**src/rtl/krets_pkg.sv**
```systemverilog
// krets_pkg: shared types and helpers for the krets operation sequencer.
//   op_t      - operation codes as seen on in_op
//   state_t   - sequencer states
//   KRETS_W   - datapath width of the downstream invert/increment unit
//   op_to_en  - maps an operation onto the unit's {EN2, EN1} controls
package krets_pkg;

    localparam int KRETS_W = 4;

    typedef enum logic [1:0] {
        OP_PASS = 2'b00,
        OP_INC  = 2'b01,
        OP_INV  = 2'b10,
        OP_NEG  = 2'b11
    } op_t;

    typedef enum logic [1:0] {
        ST_IDLE = 2'b00,
        ST_EXEC = 2'b01,
        ST_RESP = 2'b10
    } state_t;

    // Returns {en2 (carry-in), en1 (invert)}.
    function automatic logic [1:0] op_to_en(op_t op);
        logic [1:0] en;
        case (op)
            OP_PASS: en = 2'b00;
            OP_INC:  en = 2'b10;
            OP_INV:  en = 2'b01;
            default: en = 2'b11;  // OP_NEG
        endcase
        return en;
    endfunction

endpackage

```
**src/rtl/krets_op_seq.sv**
```systemverilog
// krets_op_seq: sequencing stage in front of the 4-bit invert/increment unit.
// Accepts one request (in_*), drives the unit from registers (u_en2/u_en1/u_di),
// captures the unit result one cycle later (u_do/u_co) with zero/overflow flags
// and an accumulator, then presents it on out_* until out_ready.
//   clk, rst                      clock, async active-high reset
//   in_valid/in_ready             request handshake
//   in_op, in_src_acc, in_data    operation, operand select, operand
//   acc_clr                       accumulator clear, honoured in IDLE only
//   u_en2, u_en1, u_di            registered drive to the unit
//   u_do, u_co                    combinational result from the unit
//   out_valid/out_ready           result handshake
//   out_data, out_co, out_zero, out_ovf, acc   captured result and accumulator
module krets_op_seq
    import krets_pkg::*;
#(
    parameter int WIDTH = KRETS_W
) (
    input  logic             clk,
    input  logic             rst,
    input  logic             in_valid,
    output logic             in_ready,
    input  logic [1:0]       in_op,
    input  logic             in_src_acc,
    input  logic [WIDTH-1:0] in_data,
    input  logic             acc_clr,
    output logic             u_en2,
    output logic             u_en1,
    output logic [WIDTH-1:0] u_di,
    input  logic [WIDTH-1:0] u_do,
    input  logic             u_co,
    output logic             out_valid,
    input  logic             out_ready,
    output logic [WIDTH-1:0] out_data,
    output logic             out_co,
    output logic             out_zero,
    output logic             out_ovf,
    output logic [WIDTH-1:0] acc
);

    // Operands whose INC / NEG overflows in two's complement.
    localparam logic [WIDTH-1:0] MAX_POS = {1'b0, {(WIDTH-1){1'b1}}};
    localparam logic [WIDTH-1:0] MIN_NEG = {1'b1, {(WIDTH-1){1'b0}}};

    state_t           state_q, state_d;
    logic             en2_q, en2_d, en1_q, en1_d;
    logic [WIDTH-1:0] di_q, di_d;
    op_t              op_q, op_d;
    logic [WIDTH-1:0] opnd_q, opnd_d;
    logic [WIDTH-1:0] data_q, data_d;
    logic             co_q, co_d, zero_q, zero_d, ovf_q, ovf_d;
    logic [WIDTH-1:0] acc_q, acc_d;

    logic             in_fire;
    logic [WIDTH-1:0] acc_eff;
    logic [WIDTH-1:0] opnd_sel;

    assign in_ready  = (state_q == ST_IDLE);
    assign out_valid = (state_q == ST_RESP);
    assign in_fire   = in_valid && in_ready;

    // A clear in the same cycle as a request takes effect before operand select.
    assign acc_eff  = acc_clr ? '0 : acc_q;
    assign opnd_sel = in_src_acc ? acc_eff : in_data;

    always_comb begin
        state_d = state_q;
        en2_d   = en2_q;
        en1_d   = en1_q;
        di_d    = di_q;
        op_d    = op_q;
        opnd_d  = opnd_q;
        data_d  = data_q;
        co_d    = co_q;
        zero_d  = zero_q;
        ovf_d   = ovf_q;
        acc_d   = acc_q;
        case (state_q)
            ST_IDLE: begin
                acc_d = acc_eff;
                if (in_fire) begin
                    {en2_d, en1_d} = op_to_en(op_t'(in_op));
                    di_d    = opnd_sel;
                    op_d    = op_t'(in_op);
                    opnd_d  = opnd_sel;
                    state_d = ST_EXEC;
                end
            end
            ST_EXEC: begin
                data_d  = u_do;
                co_d    = u_co;
                zero_d  = (u_do == '0);
                ovf_d   = ((op_q == OP_INC) && (opnd_q == MAX_POS)) ||
                          ((op_q == OP_NEG) && (opnd_q == MIN_NEG));
                acc_d   = u_do;
                state_d = ST_RESP;
            end
            ST_RESP: begin
                if (out_ready) begin
                    en2_d   = 1'b0;
                    en1_d   = 1'b0;
                    di_d    = '0;
                    state_d = ST_IDLE;
                end
            end
            default: state_d = ST_IDLE;
        endcase
    end

    always_ff @(posedge clk or posedge rst) begin
        if (rst) begin
            state_q <= ST_IDLE;
            en2_q   <= 1'b0;
            en1_q   <= 1'b0;
            di_q    <= '0;
            op_q    <= OP_PASS;
            opnd_q  <= '0;
            data_q  <= '0;
            co_q    <= 1'b0;
            zero_q  <= 1'b0;
            ovf_q   <= 1'b0;
            acc_q   <= '0;
        end else begin
            state_q <= state_d;
            en2_q   <= en2_d;
            en1_q   <= en1_d;
            di_q    <= di_d;
            op_q    <= op_d;
            opnd_q  <= opnd_d;
            data_q  <= data_d;
            co_q    <= co_d;
            zero_q  <= zero_d;
            ovf_q   <= ovf_d;
            acc_q   <= acc_d;
        end
    end

    assign u_en2    = en2_q;
    assign u_en1    = en1_q;
    assign u_di     = di_q;
    assign out_data = data_q;
    assign out_co   = co_q;
    assign out_zero = zero_q;
    assign out_ovf  = ovf_q;
    assign acc      = acc_q;

endmodule

```
**config.mk**
```make
export PLATFORM = ihp-sg13g2
export DESIGN_NAME = krets_op_seq
export DESIGN_NICKNAME = d
export VERILOG_FILES = /design/src/rtl/krets_pkg.sv /design/src/rtl/krets_op_seq.sv
export SDC_FILE = /design/constraint.sdc
export NUM_CORES = 1
export LEC_CHECK = 0
export BUFFER_PORTS_ARGS = -buffer_cell sg13g2_buf_2
export CELL_PAD_IN_SITES_DETAIL_PLACEMENT = 2
export CELL_PAD_IN_SITES_GLOBAL_PLACEMENT = 2
export CORE_UTILIZATION = 37
export CTS_BUF_LIST = sg13g2_buf_16
export DETAILED_ROUTE_END_ITERATION = 8
export PLACE_DENSITY_LB_ADDON = 0.1
export RECOVER_POWER = 100
export SLEW_MARGIN = 25
export SYNTH_ARGS = -nofsm -noshare
export SYNTH_HDL_FRONTEND = slang
export SYNTH_SLANG_ARGS = --single-unit
```
**constraint.sdc**
```tcl
create_clock -name clk -period 1.4 [get_ports clk]
set_input_delay 0.28 -clock clk [delete_from_list [all_inputs] [get_ports clk]]
set_output_delay 0.28 -clock clk [all_outputs]
set_load 0.02 [all_outputs]
```
**ihp-sg13g2_excerpts/config.mk**
```make
# Some lines of ihp-sg13g2/config.mk
# The design's config.mk overrides what is set with ?=.
export DONT_USE_CELLS += \
sg13g2_lgcp_1 \
sg13g2_sighold \
sg13g2_slgcp_1 \
sg13g2_dfrbp_2
export IO_PLACER_V ?= Metal2
export IO_PLACER_H ?= Metal3
export MIN_ROUTING_LAYER    ?= Metal2
export MAX_ROUTING_LAYER    ?= Metal5
```
**ihp-sg13g2_excerpts/tech.lef**
```lef
# Some lines of ihp-sg13g2/lef/sg13g2_tech.lef
LAYER Metal1
  TYPE ROUTING ;
  DIRECTION HORIZONTAL ;
  PITCH 0.42 ;
  WIDTH 0.16 ;
END Metal1
LAYER Metal2
  TYPE ROUTING ;
  DIRECTION VERTICAL ;
  PITCH 0.48 ;
  WIDTH 0.20 ;
END Metal2
LAYER Metal3
  TYPE ROUTING ;
  DIRECTION HORIZONTAL ;
  PITCH 0.42 ;
  WIDTH 0.20 ;
END Metal3
LAYER Metal4
  TYPE ROUTING ;
  DIRECTION VERTICAL ;
  PITCH 0.48 ;
  WIDTH 0.20 ;
END Metal4
LAYER Metal5
  TYPE ROUTING ;
  DIRECTION HORIZONTAL ;
  PITCH 0.42 ;
  WIDTH 0.20 ;
END Metal5
# Some lines of ihp-sg13g2/lef/sg13g2_stdcell.lef
SITE CoreSite
  CLASS CORE ;
  SIZE 0.48 BY 3.78 ;
END CoreSite
```
**ihp-sg13g2_excerpts/setRC.tcl**
```tcl
# Some lines of ihp-sg13g2/setRC.tcl
# kohm/um and pF/um, for estimates until the routed wires are extracted.
set_layer_rc -layer Metal2 -resistance 2.53519E-03 -capacitance 1.69121E-04
set_layer_rc -layer Metal3 -resistance 1.54329E-03 -capacitance 1.82832E-04
set_layer_rc -layer Metal4 -resistance 6.31424E-04 -capacitance 1.66454E-04
set_layer_rc -layer Metal5 -resistance 6.84051E-04 -capacitance 8.57431E-05
set_wire_rc -signal -resistance 2.07259E-03 -capacitance 1.73072E-04
set_wire_rc -clock -resistance 2.48603E-03 -capacitance 1.44812E-04
```
**ihp-sg13g2_excerpts/cells.lib**
```liberty
/* An excerpt, not the whole library; the values are those that the flow read. Cells: for some kinds
   of gate, the type with the most total area after synthesis (run 1). Some cells of the worst setup
   path after layout (run 1) are included. Some of that path's arcs have their delay table, in full.
   Everything else is left out. */
/* ihp-sg13g2/lib/sg13g2_stdcell_typ_1p20V_25C.lib */
library (sg13g2_stdcell_typ_1p20V_25C) {
  delay_model : table_lookup;
  capacitive_load_unit (1,pf);
  leakage_power_unit : "1pW";
  time_unit : "1ns";
  voltage_unit : "1V";
  nom_temperature : 25;
  nom_voltage : 1.2;
  operating_conditions (sg13g2_stdcell_typ_1p20V_25C) {
    process : 1;
    temperature : 25;
    voltage : 1.2;
  }
  lu_table_template (TIMING_DELAY_7x7ds1) {
    variable_1 : input_net_transition;
    variable_2 : total_output_net_capacitance;
  }
  cell (sg13g2_a22oi_1) {
    area : 10.8486;
    cell_leakage_power : 138.865;
    pin (Y) {
      direction : "output";
      function : "!((A1*A2)+(B1*B2))";
    }
    pin (A1) {
      direction : "input";
      capacitance : 0.00310361;
      rise_capacitance : 0.00308057;
      fall_capacitance : 0.00312665;
    }
    pin (A2) {
      direction : "input";
      capacitance : 0.00309569;
      rise_capacitance : 0.00314706;
      fall_capacitance : 0.00304433;
    }
    pin (B1) {
      direction : "input";
      capacitance : 0.00303787;
      rise_capacitance : 0.00317505;
      fall_capacitance : 0.0029007;
    }
    pin (B2) {
      direction : "input";
      capacitance : 0.00301539;
      rise_capacitance : 0.00307879;
      fall_capacitance : 0.002952;
    }
  }
  cell (sg13g2_and2_1) {
    area : 9.072;
    pin (X) {
      direction : "output";
      function : "(A*B)";
      timing () {
        related_pin : "B";
        timing_sense : positive_unate;
        timing_type : combinational;
        cell_rise (TIMING_DELAY_7x7ds1) {
          index_1 ("0.0186, 0.0966, 0.174, 0.3294, 0.6408, 1.263, 2.5074");
          index_2 ("0.001, 0.0234, 0.039, 0.0648, 0.108, 0.18, 0.3");
          values ( \
            "0.0708644, 0.139707, 0.183297, 0.254913, 0.374553, 0.573992, 0.906072", \
            "0.101782, 0.171414, 0.21506, 0.286705, 0.406499, 0.60576, 0.938076", \
            "0.12286, 0.19369, 0.237393, 0.309169, 0.428788, 0.628273, 0.960245", \
            "0.153264, 0.226618, 0.270243, 0.341977, 0.461873, 0.661303, 0.993491", \
            "0.194895, 0.275986, 0.319144, 0.390797, 0.510158, 0.709518, 1.04161", \
            "0.249501, 0.343695, 0.388548, 0.460117, 0.57928, 0.778562, 1.11102", \
            "0.321032, 0.436225, 0.485923, 0.559083, 0.679413, 0.879465, 1.2122" \
          );
        }
      }
    }
    pin (A) {
      direction : "input";
      capacitance : 0.00254256;
      rise_capacitance : 0.00254437;
      fall_capacitance : 0.00254074;
    }
    pin (B) {
      direction : "input";
      capacitance : 0.00253612;
      rise_capacitance : 0.0025895;
      fall_capacitance : 0.00248274;
    }
  }
  cell (sg13g2_dfrbpq_1) {
    area : 48.9888;
    cell_leakage_power : 510.516;
    pin (Q) {
      direction : "output";
      function : "IQ";
      timing () {
        related_pin : "CLK";
        timing_sense : non_unate;
        timing_type : rising_edge;
        cell_fall (TIMING_DELAY_7x7ds1) {
          index_1 ("0.0186, 0.0966, 0.174, 0.3294, 0.6408, 1.263, 2.5074");
          index_2 ("0.001, 0.0234, 0.039, 0.0648, 0.108, 0.18, 0.3");
          values ( \
            "0.154285, 0.209118, 0.243731, 0.300859, 0.396453, 0.555453, 0.820278", \
            "0.191894, 0.246853, 0.281603, 0.338701, 0.434144, 0.593605, 0.857955", \
            "0.217177, 0.272107, 0.306819, 0.363899, 0.459339, 0.618299, 0.883161", \
            "0.253708, 0.308658, 0.343414, 0.400468, 0.495945, 0.654813, 0.919667", \
            "0.304544, 0.359502, 0.394272, 0.451322, 0.546755, 0.705678, 0.97054", \
            "0.373717, 0.428682, 0.463415, 0.520528, 0.615938, 0.774976, 1.03977", \
            "0.460282, 0.51517, 0.549932, 0.607023, 0.702482, 0.861511, 1.12629" \
          );
        }
      }
    }
    pin (CLK) {
      direction : "input";
      capacitance : 0.00276968;
      rise_capacitance : 0.00296935;
      fall_capacitance : 0.00253673;
    }
    pin (D) {
      direction : "input";
      capacitance : 0.00141962;
      rise_capacitance : 0.00140953;
      fall_capacitance : 0.00142972;
    }
    pin (RESET_B) {
      direction : "input";
      capacitance : 0.00508666;
      rise_capacitance : 0.00509659;
      fall_capacitance : 0.00507838;
    }
    ff (IQ,IQN) {
      clear : "RESET_B'";
      clocked_on : "CLK";
      next_state : "D";
    }
  }
  cell (sg13g2_mux2_1) {
    area : 18.144;
    cell_leakage_power : 246.339;
    pin (X) {
      direction : "output";
      function : "(!S*A0)+(S*A1)";
    }
    pin (A0) {
      direction : "input";
      capacitance : 0.00278055;
      rise_capacitance : 0.00282301;
      fall_capacitance : 0.00273808;
    }
    pin (A1) {
      direction : "input";
      capacitance : 0.00288461;
      rise_capacitance : 0.0029269;
      fall_capacitance : 0.00284232;
    }
    pin (S) {
      direction : "input";
      capacitance : 0.00505031;
      rise_capacitance : 0.00509659;
      fall_capacitance : 0.00500403;
    }
  }
  cell (sg13g2_nor2b_1) {
    area : 9.072;
    pin (Y) {
      direction : "output";
      function : "!(A+!B_N)";
      timing () {
        related_pin : "A";
        timing_sense : negative_unate;
        timing_type : combinational;
        cell_rise (TIMING_DELAY_7x7ds1) {
          index_1 ("0.0186, 0.0966, 0.174, 0.3294, 0.6408, 1.263, 2.5074");
          index_2 ("0.001, 0.0234, 0.039, 0.0648, 0.108, 0.18, 0.3");
          values ( \
            "0.035322, 0.168088, 0.258256, 0.406608, 0.655046, 1.06863, 1.75833", \
            "0.0582541, 0.20336, 0.293643, 0.442558, 0.691437, 1.1055, 1.79641", \
            "0.0706163, 0.236802, 0.328509, 0.477004, 0.725775, 1.13966, 1.83025", \
            "0.0874777, 0.29499, 0.396034, 0.549591, 0.798989, 1.21307, 1.90281", \
            "0.110197, 0.382883, 0.507566, 0.682776, 0.945476, 1.363, 2.05223", \
            "0.139934, 0.503086, 0.664438, 0.88547, 1.19399, 1.64713, 2.34657", \
            "0.178388, 0.659803, 0.878622, 1.17002, 1.56731, 2.11396, 2.89765" \
          );
        }
      }
    }
    pin (A) {
      direction : "input";
      capacitance : 0.00292348;
      rise_capacitance : 0.00299738;
      fall_capacitance : 0.00284958;
    }
    pin (B_N) {
      direction : "input";
      capacitance : 0.00226593;
      rise_capacitance : 0.00229613;
      fall_capacitance : 0.00223574;
    }
  }
}
```
Cells and area after synthesis (run 1), for the excerpt's cell types
{"lib_cell": "dfrbpq_1", "n": 25, "total_area_um2": 1224.7}
{"lib_cell": "mux2_1", "n": 14, "total_area_um2": 254.0}
{"lib_cell": "a22oi_1", "n": 10, "total_area_um2": 108.5}
{"lib_cell": "nor2b_1", "n": 5, "total_area_um2": 45.4}
{"lib_cell": "and2_1", "n": 1, "total_area_um2": 9.1}
{"lib_cell": "types not in the excerpt (12)", "n": 43, "total_area_um2": 377.4}
{"lib_cell": "all cells", "n": 98, "total_area_um2": 2019.0}

Cell delays on the worst setup path of the routed design (run 1)
Extracted parasitics: loads include the wires, and delays are computed at the effective capacitance, not at the whole load.
{"block": "layout_launch", "path_kind": "reg2reg", "launch_clk_at_ns": 0.1341}
{"lib_cell": "dfrbpq_1", "arc": "CLK to Q", "edge_in_out": "rise to fall", "input_wire_delay_ns": 0.0000, "in_slew_ns": 0.0225, "fanout": 8, "load_cap_pF": 0.0401, "arc_delay_ns": 0.2472}
{"lib_cell": "nor2b_1", "arc": "A to Y", "edge_in_out": "fall to rise", "input_wire_delay_ns": 0.0013, "in_slew_ns": 0.1279, "fanout": 6, "load_cap_pF": 0.0260, "arc_delay_ns": 0.2318}
{"lib_cell": "and2_1", "arc": "B to X", "edge_in_out": "rise to rise", "input_wire_delay_ns": 0.0003, "in_slew_ns": 0.2305, "fanout": 8, "load_cap_pF": 0.0434, "arc_delay_ns": 0.2613}
{"lib_cell": "mux2_1", "arc": "S to X", "edge_in_out": "rise to fall", "input_wire_delay_ns": 0.0003, "in_slew_ns": 0.1830, "fanout": 1, "load_cap_pF": 0.0050, "arc_delay_ns": 0.2067}
{"block": "layout_capture", "arrival_ns": 1.0830, "required_ns": 1.4148, "setup_slack_ns": 0.3318}

==> impl_metrics.csv, run 1 <==
group,metric,value,unit
outcome,outcome,"complete, no violations",
worst_setup_path,reg2regPathDepth,3,
floorplan,io_pins,36,
power,combPwrFrac,0.234,
cts,clk_latency,0.13,ns
cells_and_area,antenna_cells,0,
cells_and_area,nNetsFinal,160,
worst_hold_path,hold_depth,2,
logic_synthesis,synth.distinct_cells,17,
worst_setup_path,cp-end-kind,"flop",
global_route,grt_max_degree,9,
worst_setup_path,start_kind,"flop",
placement,gp_congestion,0.5299,
power,p_leak,186.4,nW
power,switchingPower,773.0,uW
logic_synthesis,ys_seq_area_frac,0.6066,
logic_synthesis,synthSimpleGateAreaFrac,0.1123,
worst_setup_path,r2r_end,"opnd_q[1]",
floorplan,dieWidth,108.9,microns
floorplan,fp-row-count,19,
cts,cts_sinks,25,
logic_synthesis,ys_ff_latch,25,
floorplan,die_h,108.9,microns
sta,maxClockFrequency,0.9362,GHz
sta,fin_setup_tns,0,ns
placement,dp_hpwl,3561,microns
power,p_sw_frac,0.2579,
cts,numCtsBuffers,5,
logic_synthesis,netlist_instances,98,
floorplan,tap_cells,0,
cts,h-tree-depth,2,
routing,viasPerCell,6.194,
routing,drcViolationCount,0,
routing,first_pass_iters,4,
power,p_per_area,1185,mW/mm^2
cells_and_area,area_growth_syn_to_layout,25.25,%
worst_hold_path,min_to,"out_ovf",
worst_setup_path,crit_required,1.41,ns
logic_synthesis,synth_nets,115,
sta,final-setup-viol-count,0,
cts,clk_pin_slew,0.02,ns
floorplan,die-area,0.01185,sq mm
cells_and_area,design_area,0.002529,sq mm
global_route,grtUsagemetal2,0.1455,
placement,place_area,0.002324,sq mm
sta,slew_viol_final,0,
sta,worst_slew_pin_slew,0.2521,ns
sta,max_slew_margin,0.8995,
sta,fanout_violations,0,
global_route,grt_busiest_layer,"Metal2",
cells_and_area,finish.utilization,0.4795,
routing,ant_nets,0,
global_route,grt_use_total,0.05492,
routing,vias,892,
job,cap_violations,0,
power,p_int,2.224,mW
sta,rsz0062_at_grt,"false",
cells_and_area,nFillCells,321,
power,ir_worst_vdd,10.01,mV
routing,wl_per_cell,30.75,microns
logic_synthesis,synth_xor_area_frac,0,
cts,postCtsSetupBuffers,0,
global_route,grt_use_metal4,0,
cts,cts_tree,"built",
sta,period_share,0.7630,
global_route,grt_pass1_vias,1009,
worst_hold_path,hold_path.class,"reg -> reg",
logic_synthesis,synth_compound_area_frac,0.1032,
cells_and_area,layout-drive-gt1-share,0.1528,
logic_synthesis,synth_area,0.002019,sq mm
cts,cts_buffer_depth,2,
global_route,overflow,0,
global_route,grt_pass1_wl,7034,microns
logic_synthesis,synth_comb_area_leader,"multiplexers",
worst_setup_path,cp_max_fo,8,
sta,finClkSkew,0.001106,ns
routing,drtIter0Drc,39,
worst_hold_path,hp-start,"out_ovf",
power,clkPwrFrac,0.251,
floorplan,core_area,0.005274,sq mm
placement,port-buffer-count,35,
logic_synthesis,synthMuxAreaShare,0.1258,
worst_setup_path,r2r_start,"state_q[0]",
global_route,antenna_found_initial,0,
logic_synthesis,syn_area_per_cell,20.61,sq um
sta,period_needed,1.068,ns
cts,clock-root-buffer,"buf_16",
routing,wirelength,4428,microns
logic_synthesis,yosysWarnings,1,
worst_setup_path,rrSetupSlack,0.33,ns
sta,hold_viol,0,
worst_setup_path,worstPathArrival,1.08,ns
cts,cts_resized,0,
cts,cts-hold-fix-buffers,0,
worst_setup_path,worst-setup-path-type,"reg -> reg",
global_route,use_metal3,0.08264,
power,pwr-share-seq,0.515,
floorplan,start_util,0.3829,
[critical path, stage by stage (launching register included)]
cell and delay [ns]:
dfrbpq_1 0.25, nor2b_1 0.23, and2_1 0.26, mux2_1 0.21
[stage by stage]
stage | setup slack (ns) | std cells | hold WS, ns | power [mW]
after floorplan | 0.4829 | 98 | 0.2796 | 2.032
after global placement | 0.3562 | 136 | 0.2731 | 2.279
after detailed placement | 0.3295 | 136 | 0.2817 | 2.324
after CTS | 0.3441 | 144 | 0.2885 | 3.079
after global routing | 0.2392 | 144 | 0.3113 | 3.144
final | 0.3318 | 144 | 0.2841 | 2.997
[cell families (layout without fill, tap and decap cells)]
kind of cell / count (synthesis) / after routing
AND/OR/NAND/NOR: 26 / 26
buffers and inverters: 12 / 58
multiplexers: 14 / 14
flip-flops: 25 / 25
AO/OA/AOI/OAI: 21 / 21
[flip-flops by register name, summed over array words and instances, names as in the netlist]
name      cells
out_co        1
op_q          2
out_ovf       1
out_zero      1
u_en1         1
u_en2         1
acc           4
out_data      4
state_q       2
opnd_q        4
u_di          4
[cells in the final DEF (no fill, tap or decap), drive strengths merged]
master	count
buf	46
dfrbpq	25
mux2	14
inv	12
o21ai	11
a22oi	10
nand2	9
nor2b	6
nor2	3
nand2b	3
nor4	2
and2	1
nand3	1
nor3	1
[how the worst max path moves through the flow]
stage | to | slack [ns] | start | cells after the start
final | opnd_q[1] | 0.33 | state_q[0] | 3
after global placement | opnd_q[1] | 0.36 | in_valid | 4
after floorplan | acc[0] | 0.48 | rst | 1
after CTS | acc[1] | 0.34 | state_q[0] | 5
after global routing | opnd_q[3] | 0.24 | state_q[0] | 4
after detailed placement | opnd_q[1] | 0.33 | in_valid | 4
[power groups by stage]
stage | Combinational [mW] | Clock, mW | Sequential, mW
6_report | 0.702 | 0.751 | 1.54
5_1_grt | 0.778 | 0.789 | 1.58
4_1_cts | 0.768 | 0.758 | 1.55
3_5_place_dp | 0.765 | 0 | 1.56
3_3_place_gp | 0.737 | 0 | 1.54
2_1_floorplan | 0.408 | 0 | 1.62
[metal layers]
layer	vias up	wire, microns
Metal5	-	0
Metal4	0	4
Metal3	2	1897
Metal2	439	2526
Metal1	451	-
[cell usage after synthesis]
master,n,area (sq um)
dfrbpq_1,25,1225
mux2_1,14,254.0
o21ai_1,11,99.79
a22oi_1,10,108.5
inv_1,9,48.99
nand2_1,9,65.32
nor2b_1,5,45.36
nor2_1,3,21.77
buf_8,2,47.17
nand2b_1,2,18.14
nor4_1,2,21.77
and2_1,1,9.072
buf_2,1,9.072
nand2b_2,1,14.52
nand3_1,1,9.072
nor2b_2,1,12.70
nor3_1,1,9.072
[area by class of cell]
class	instances	area, sq um	share of cell area
multi-input cells	61	685.8	0.2712
repair buffers	41	326.6	0.1291
clock buffers	5	226.8	0.08967
flip-flops and latches	25	1225	0.4842
inverters	9	48.99	0.01937
clock inverters	3	16.33	0.006456
Power figures use the tool's default switching activity.
==> inputs of run 2 (changes only) <==
--- a/config.mk
+++ b/config.mk
@@ -8,7 +8,7 @@
 export BUFFER_PORTS_ARGS = -buffer_cell sg13g2_buf_2
 export CELL_PAD_IN_SITES_DETAIL_PLACEMENT = 2
 export CELL_PAD_IN_SITES_GLOBAL_PLACEMENT = 2
-export CORE_UTILIZATION = 37
+export CORE_UTILIZATION = 34
 export CTS_BUF_LIST = sg13g2_buf_16
 export DETAILED_ROUTE_END_ITERATION = 8
 export PLACE_DENSITY_LB_ADDON = 0.1
==> constraint.sdc (replaced) <==
create_clock -name clk -period 1.08 [get_ports clk]
set_input_delay 0.216 -clock clk [delete_from_list [all_inputs] [get_ports clk]]
set_output_delay 0.216 -clock clk [all_outputs]
set_load 0.02 [all_outputs]
==> impl_metrics.csv, run 2 (synthesized netlist as in run 1, its figures left out) <==
group,metric,value,unit
global_route,grt_pass1_wl,6746,microns
routing,vias,847,
worst_setup_path,path_common_cell,"buf_1",
global_route,overflow,0,
routing,wirelength,4356,microns
routing,dr_wl_metal3,2032,microns
cells_and_area,finish.utilization,0.4369,
cts,cts_buffer_depth,2,
global_route,antenna_found_initial,0,
global_route,grt_pass1_vias,972,
routing,first_pass_iters,4,
cts,clock-root-buffer,"buf_16",
worst_setup_path,worst-setup-path-type,"reg -> out",
routing,drcViolationCount,0,
sta,period_needed,0.9519,ns
power,p_leak,213.0,nW
routing,dr_wl_metal4,34,microns
worst_setup_path,cp_slowest_cell,"dfrbpq_1",
cts,numCtsBuffers,5,
cts,clk_pin_slew,0.02,ns
cells_and_area,nNetsFinal,161,
outcome,outcome,"complete, no violations",
routing,viasPerCell,5.841,
worst_setup_path,crit_chain,"buf_1, nor2_1, buf_1",
cts,postCtsSetupBuffers,0,
cells_and_area,final_common_cell,"buf_1",
cts,cts_resized,0,
sta,worst_slew_pin_slew,0.2528,ns
cts,cts_tree,"built",
sta,fanout_violations,0,
cells_and_area,stdcell_count,145,
cts,h-tree-depth,2,
cts,clk_latency,0.14,ns
floorplan,start_util,0.3478,
floorplan,tap_cells,0,
floorplan,die-area,0.01256,sq mm
floorplan,io_pins,36,
placement,gp_congestion,0.4996,
cells_and_area,nFillCells,391,
worst_setup_path,crit_buf_inv,2,
worst_setup_path,crit_required,0.86,ns
worst_setup_path,cp_max_fo,6,
sta,final-setup-viol-count,0,
sta,maxClockFrequency,1.051,GHz
sta,hold_viol,0,
worst_setup_path,cp_slowest_stage_delay,0.22,ns
worst_setup_path,cp-end-kind,"output pin",
floorplan,dieWidth,112.1,microns
cells_and_area,layout_common_cells,"buf_1 (26), dfrbpq_1 (25), buf_2 (16)",
routing,ant_nets,0,
placement,pre_cts_ws,0.1487,ns
global_route,grt_use_total,0.05213,
routing,wl_per_cell,30.04,microns
cts,cts-hold-fix-buffers,0,
placement,port-buffer-count,35,
routing,metal2Wirelength,2290,microns
sta,layout_setup_ws,0.1281,ns
worst_setup_path,cpLargestDelayFamily,"buffers and inverters",
cts,cts_sinks,25,
routing,drtIter0Drc,43,
sta,rsz0062_at_grt,"false",
placement,place_inst,137,
sta,finClkSkew,0.001881,ns
sta,period_share,0.8814,
sta,slew_viol_final,0,
power,ir_worst_vdd,12.06,mV
global_route,grt_max_degree,9,
floorplan,die_h,112.1,microns
floorplan,fp-row-count,20,
power,p_per_area,1521,mW/mm^2
placement,dp_hpwl,3492,microns
cells_and_area,antenna_cells,0,
sta,max_slew_margin,0.8992,
cells_and_area,area_growth_syn_to_layout,25.61,%
worst_hold_path,hold_path.class,"in -> reg",
worst_setup_path,worstPathArrival,0.74,ns
worst_setup_path,start_kind,"flop",
sta,fin_setup_tns,0,ns
cells_and_area,layout-drive-gt1-share,0.1517,
job,cap_violations,0,
floorplan,core_area,0.005806,sq mm
-- run 2: report_power, final --
group	internal, mW	switching [mW]
clock	0.682	0.282
sequential	1.81	0.180
combinational	0.388	0.511
total	2.88	0.974
-- run 2: path summary, 6_finish.rpt --
path,startpoint,to,slack [ns],cells after the start
setup / recovery,state_q[1],in_ready,0.13,3
hold / removal,u_co,out_co,0.27,2
setup reg to reg,state_q[0],out_zero,0.19,3
hold reg to reg,out_ovf,out_ovf,0.28,2
max in group asynchronous,rst,op_q[1],0.37,3
min in group asynchronous,rst,acc[3],0.41,2
-- run 2: per-layer routing --
layer	up-vias	global-route usage	part of all wire
Metal5	-	0	0
Metal4	0	0	0.0078
Metal1	451	-	-
Metal2	394	0.1356	0.53
Metal3	2	0.07978	0.47
-- run 2: layout make-up --
| type | instances | area, sq um | area share |
|---|---|---|---|
| Clock buffer | 5 | 226.8 | 0.08941 |
| Clock inverter | 3 | 16.33 | 0.006438 |
| Inverter | 9 | 48.99 | 0.01931 |
| Multi-Input combinational cell | 61 | 685.8 | 0.2704 |
| Sequential cell | 25 | 1225 | 0.4828 |
| Timing Repair Buffer | 42 | 333.9 | 0.1316 |
-- run 2: through the flow --
stage,hold WS (ns),instance area (sq um),power [mW]
final,0.2700,2537,3.858
after global routing,0.2596,2537,4.060
after CTS,0.2602,2578,3.982
after detailed placement,0.2784,2335,2.999
after global placement,0.2803,2335,2.972
after floorplan,0.2796,2019,2.634
==> inputs of run 3 (changes only) <==
--- a/config.mk
+++ b/config.mk
@@ -8,12 +8,11 @@
 export BUFFER_PORTS_ARGS = -buffer_cell sg13g2_buf_2
 export CELL_PAD_IN_SITES_DETAIL_PLACEMENT = 2
 export CELL_PAD_IN_SITES_GLOBAL_PLACEMENT = 2
-export CORE_UTILIZATION = 34
+export CORE_UTILIZATION = 31
 export CTS_BUF_LIST = sg13g2_buf_16
 export DETAILED_ROUTE_END_ITERATION = 8
 export PLACE_DENSITY_LB_ADDON = 0.1
 export RECOVER_POWER = 100
-export SLEW_MARGIN = 25
 export SYNTH_ARGS = -nofsm -noshare
 export SYNTH_HDL_FRONTEND = slang
 export SYNTH_SLANG_ARGS = --single-unit
==> constraint.sdc (replaced) <==
create_clock -name clk -period 0.8 [get_ports clk]
set_input_delay 0.16 -clock clk [delete_from_list [all_inputs] [get_ports clk]]
set_output_delay 0.16 -clock clk [all_outputs]
set_load 0.02 [all_outputs]
==> impl_metrics.csv, run 3 (synthesized netlist as in run 1, its figures left out) <==
group,metric,value,unit
outcome,outcome,"complete, no violations",
sta,worst_slew_pin_slew,0.2273,ns
routing,wirelength,4691,microns
routing,first_pass_iters,4,
global_route,grt_max_degree,9,
worst_setup_path,worst-setup-path-type,"reg -> out",
worst_setup_path,cpLargestDelayFamily,"buffers and inverters",
worst_setup_path,cp_max_fo,3,
worst_setup_path,reg2regPathDepth,5,
cells_and_area,seqCellArea,0.001228,sq mm
cts,numCtsBuffers,5,
routing,wl_per_cell,30.07,microns
cells_and_area,multi_input_area,704.0,sq um
sta,period_needed,0.7968,ns
power,p_per_area,2036,mW/mm^2
cts,cts_buffer_depth,2,
worst_setup_path,crit_start,"state_q[0]",
worst_setup_path,worstPathArrival,0.64,ns
worst_setup_path,crit_required,0.64,ns
cells_and_area,area_growth_syn_to_layout,35.13,%
sta,slew_viol_final,0,
worst_setup_path,path_common_cell,"buf_8",
cts,clk_pin_slew,0.02,ns
cells_and_area,design_area,0.002729,sq mm
placement,place_area,0.002397,sq mm
floorplan,die-area,0.01339,sq mm
worst_hold_path,hold_depth,2,
cells_and_area,antenna_cells,0,
worst_setup_path,cp_slowest_cell,"dfrbpq_2",
floorplan,tap_cells,0,
sta,finClkSkew,0.001731,ns
sta,maxClockFrequency,1.255,GHz
worst_setup_path,cp-end-kind,"output pin",
sta,max_slew_margin,0.9093,
worst_setup_path,r2r_start,"state_q[1]",
global_route,overflow,0,
routing,metal2Wirelength,2759,microns
cells_and_area,layout_common_cells,"buf_1 (27), dfrbpq_1 (23), buf_2 (21)",
floorplan,core_area,0.006060,sq mm
sta,hold_viol,0,
cells_and_area,layout-drive-gt1-share,0.2564,
placement,dp_hpwl,3708,microns
global_route,grt_use_total,0.05030,
worst_setup_path,crit_buf_inv,3,
cts,cts_tree,"built",
worst_setup_path,start_kind,"flop",
cells_and_area,finish.utilization,0.4503,
routing,vias,883,
cells_and_area,final_common_cell,"buf_1",
worst_setup_path,rrSetupSlack,0.02,ns
floorplan,dieWidth,115.7,microns
job,cap_violations,0,
global_route,antenna_found_initial,0,
cts,clock-root-buffer,"buf_16",
cts,h-tree-depth,2,
cells_and_area,nNetsFinal,172,
worst_hold_path,hp-start,"u_co",
routing,drcViolationCount,0,
floorplan,start_util,0.3332,
global_route,grt_pass1_vias,1021,
routing,drtIter0Drc,40,
placement,gp_congestion,0.4917,
worst_setup_path,cp_slowest_stage_delay,0.20,ns
floorplan,fp-row-count,20,
routing,dr_wl_metal4,49,microns
routing,viasPerCell,5.660,
worst_hold_path,hold_path.class,"in -> reg",
floorplan,die_h,115.7,microns
global_route,grt_pass1_wl,7142,microns
placement,port-buffer-count,35,
power,p_leak,222.6,nW
cts,cts-hold-fix-buffers,0,
cells_and_area,nFillCells,391,
worst_hold_path,min_to,"out_co",
cts,cts_sinks,25,
routing,dr_wl_metal3,1882,microns
worst_setup_path,crit_chain,"buf_8, buf_8, nor2_2, buf_8",
power,ir_worst_vdd,18.46,mV
floorplan,io_pins,36,
sta,rsz0062_at_grt,"true",
routing,ant_nets,0,
sta,period_share,0.9961,
sta,final-setup-viol-count,0,
worst_setup_path,r2r_end,"u_di[3]",
sta,fanout_violations,0,
cts,clk_latency,0.14,ns
power,power,5.557,mW
## run 3: cell type report
class | count | share of cell area
clock buffer | 5 | 0.08311
clock inverter | 3 | 0.005984
inverter | 9 | 0.01795
multi-input combinational | 61 | 0.2580
sequential | 25 | 0.4501
timing repair buffer | 53 | 0.1848
## run 3: timing repair
action / 4_1_cts / 5_1_grt
setup buffers: 4 / 0
pin swaps: 2 / 5
setup endpoints to repair: 9 / 18
resized for setup: 12 / 9
## run 3: worst max-delay path by stage
stage               slack, ns   endpoint  cells past startpoint
global placement        -0.03  opnd_q[1]                      4
global route            -0.04    u_di[3]                      5
finish                  0.003   in_ready                      4
floorplan               0.003     acc[0]                      1
detailed placement      -0.07  opnd_q[1]                      4
CTS                     -0.01   in_ready                      4
## run 3: power breakdown
part           internal (mW)  total, mW  switching, mW
Combinational          0.767       1.55          0.781
Clock                  0.922       1.31          0.389
Sequential              2.46       2.70          0.241
Total                   4.15       5.56           1.41
## run 3: through the flow
stage	std cells	hold slack, ns	setup WS [ns]	setup TNS (ns)
floorplan	98	0.2796	0.002857	0
global placement	145	0.2730	-0.03414	-0.1700
detailed placement	145	0.2844	-0.06918	-0.4014
CTS	157	0.2045	-0.01034	-0.02883
global route	156	0.2109	-0.03808	-0.1588
finish	156	0.2137	0.003154	0
## run 3: metal layers
metal	vias to the layer above	share of wire	track usage
Metal3	8	0.40	0.07098
Metal1	474	-	-
Metal2	401	0.59	0.1394
Metal4	0	0.010	0
Metal5	-	0	0
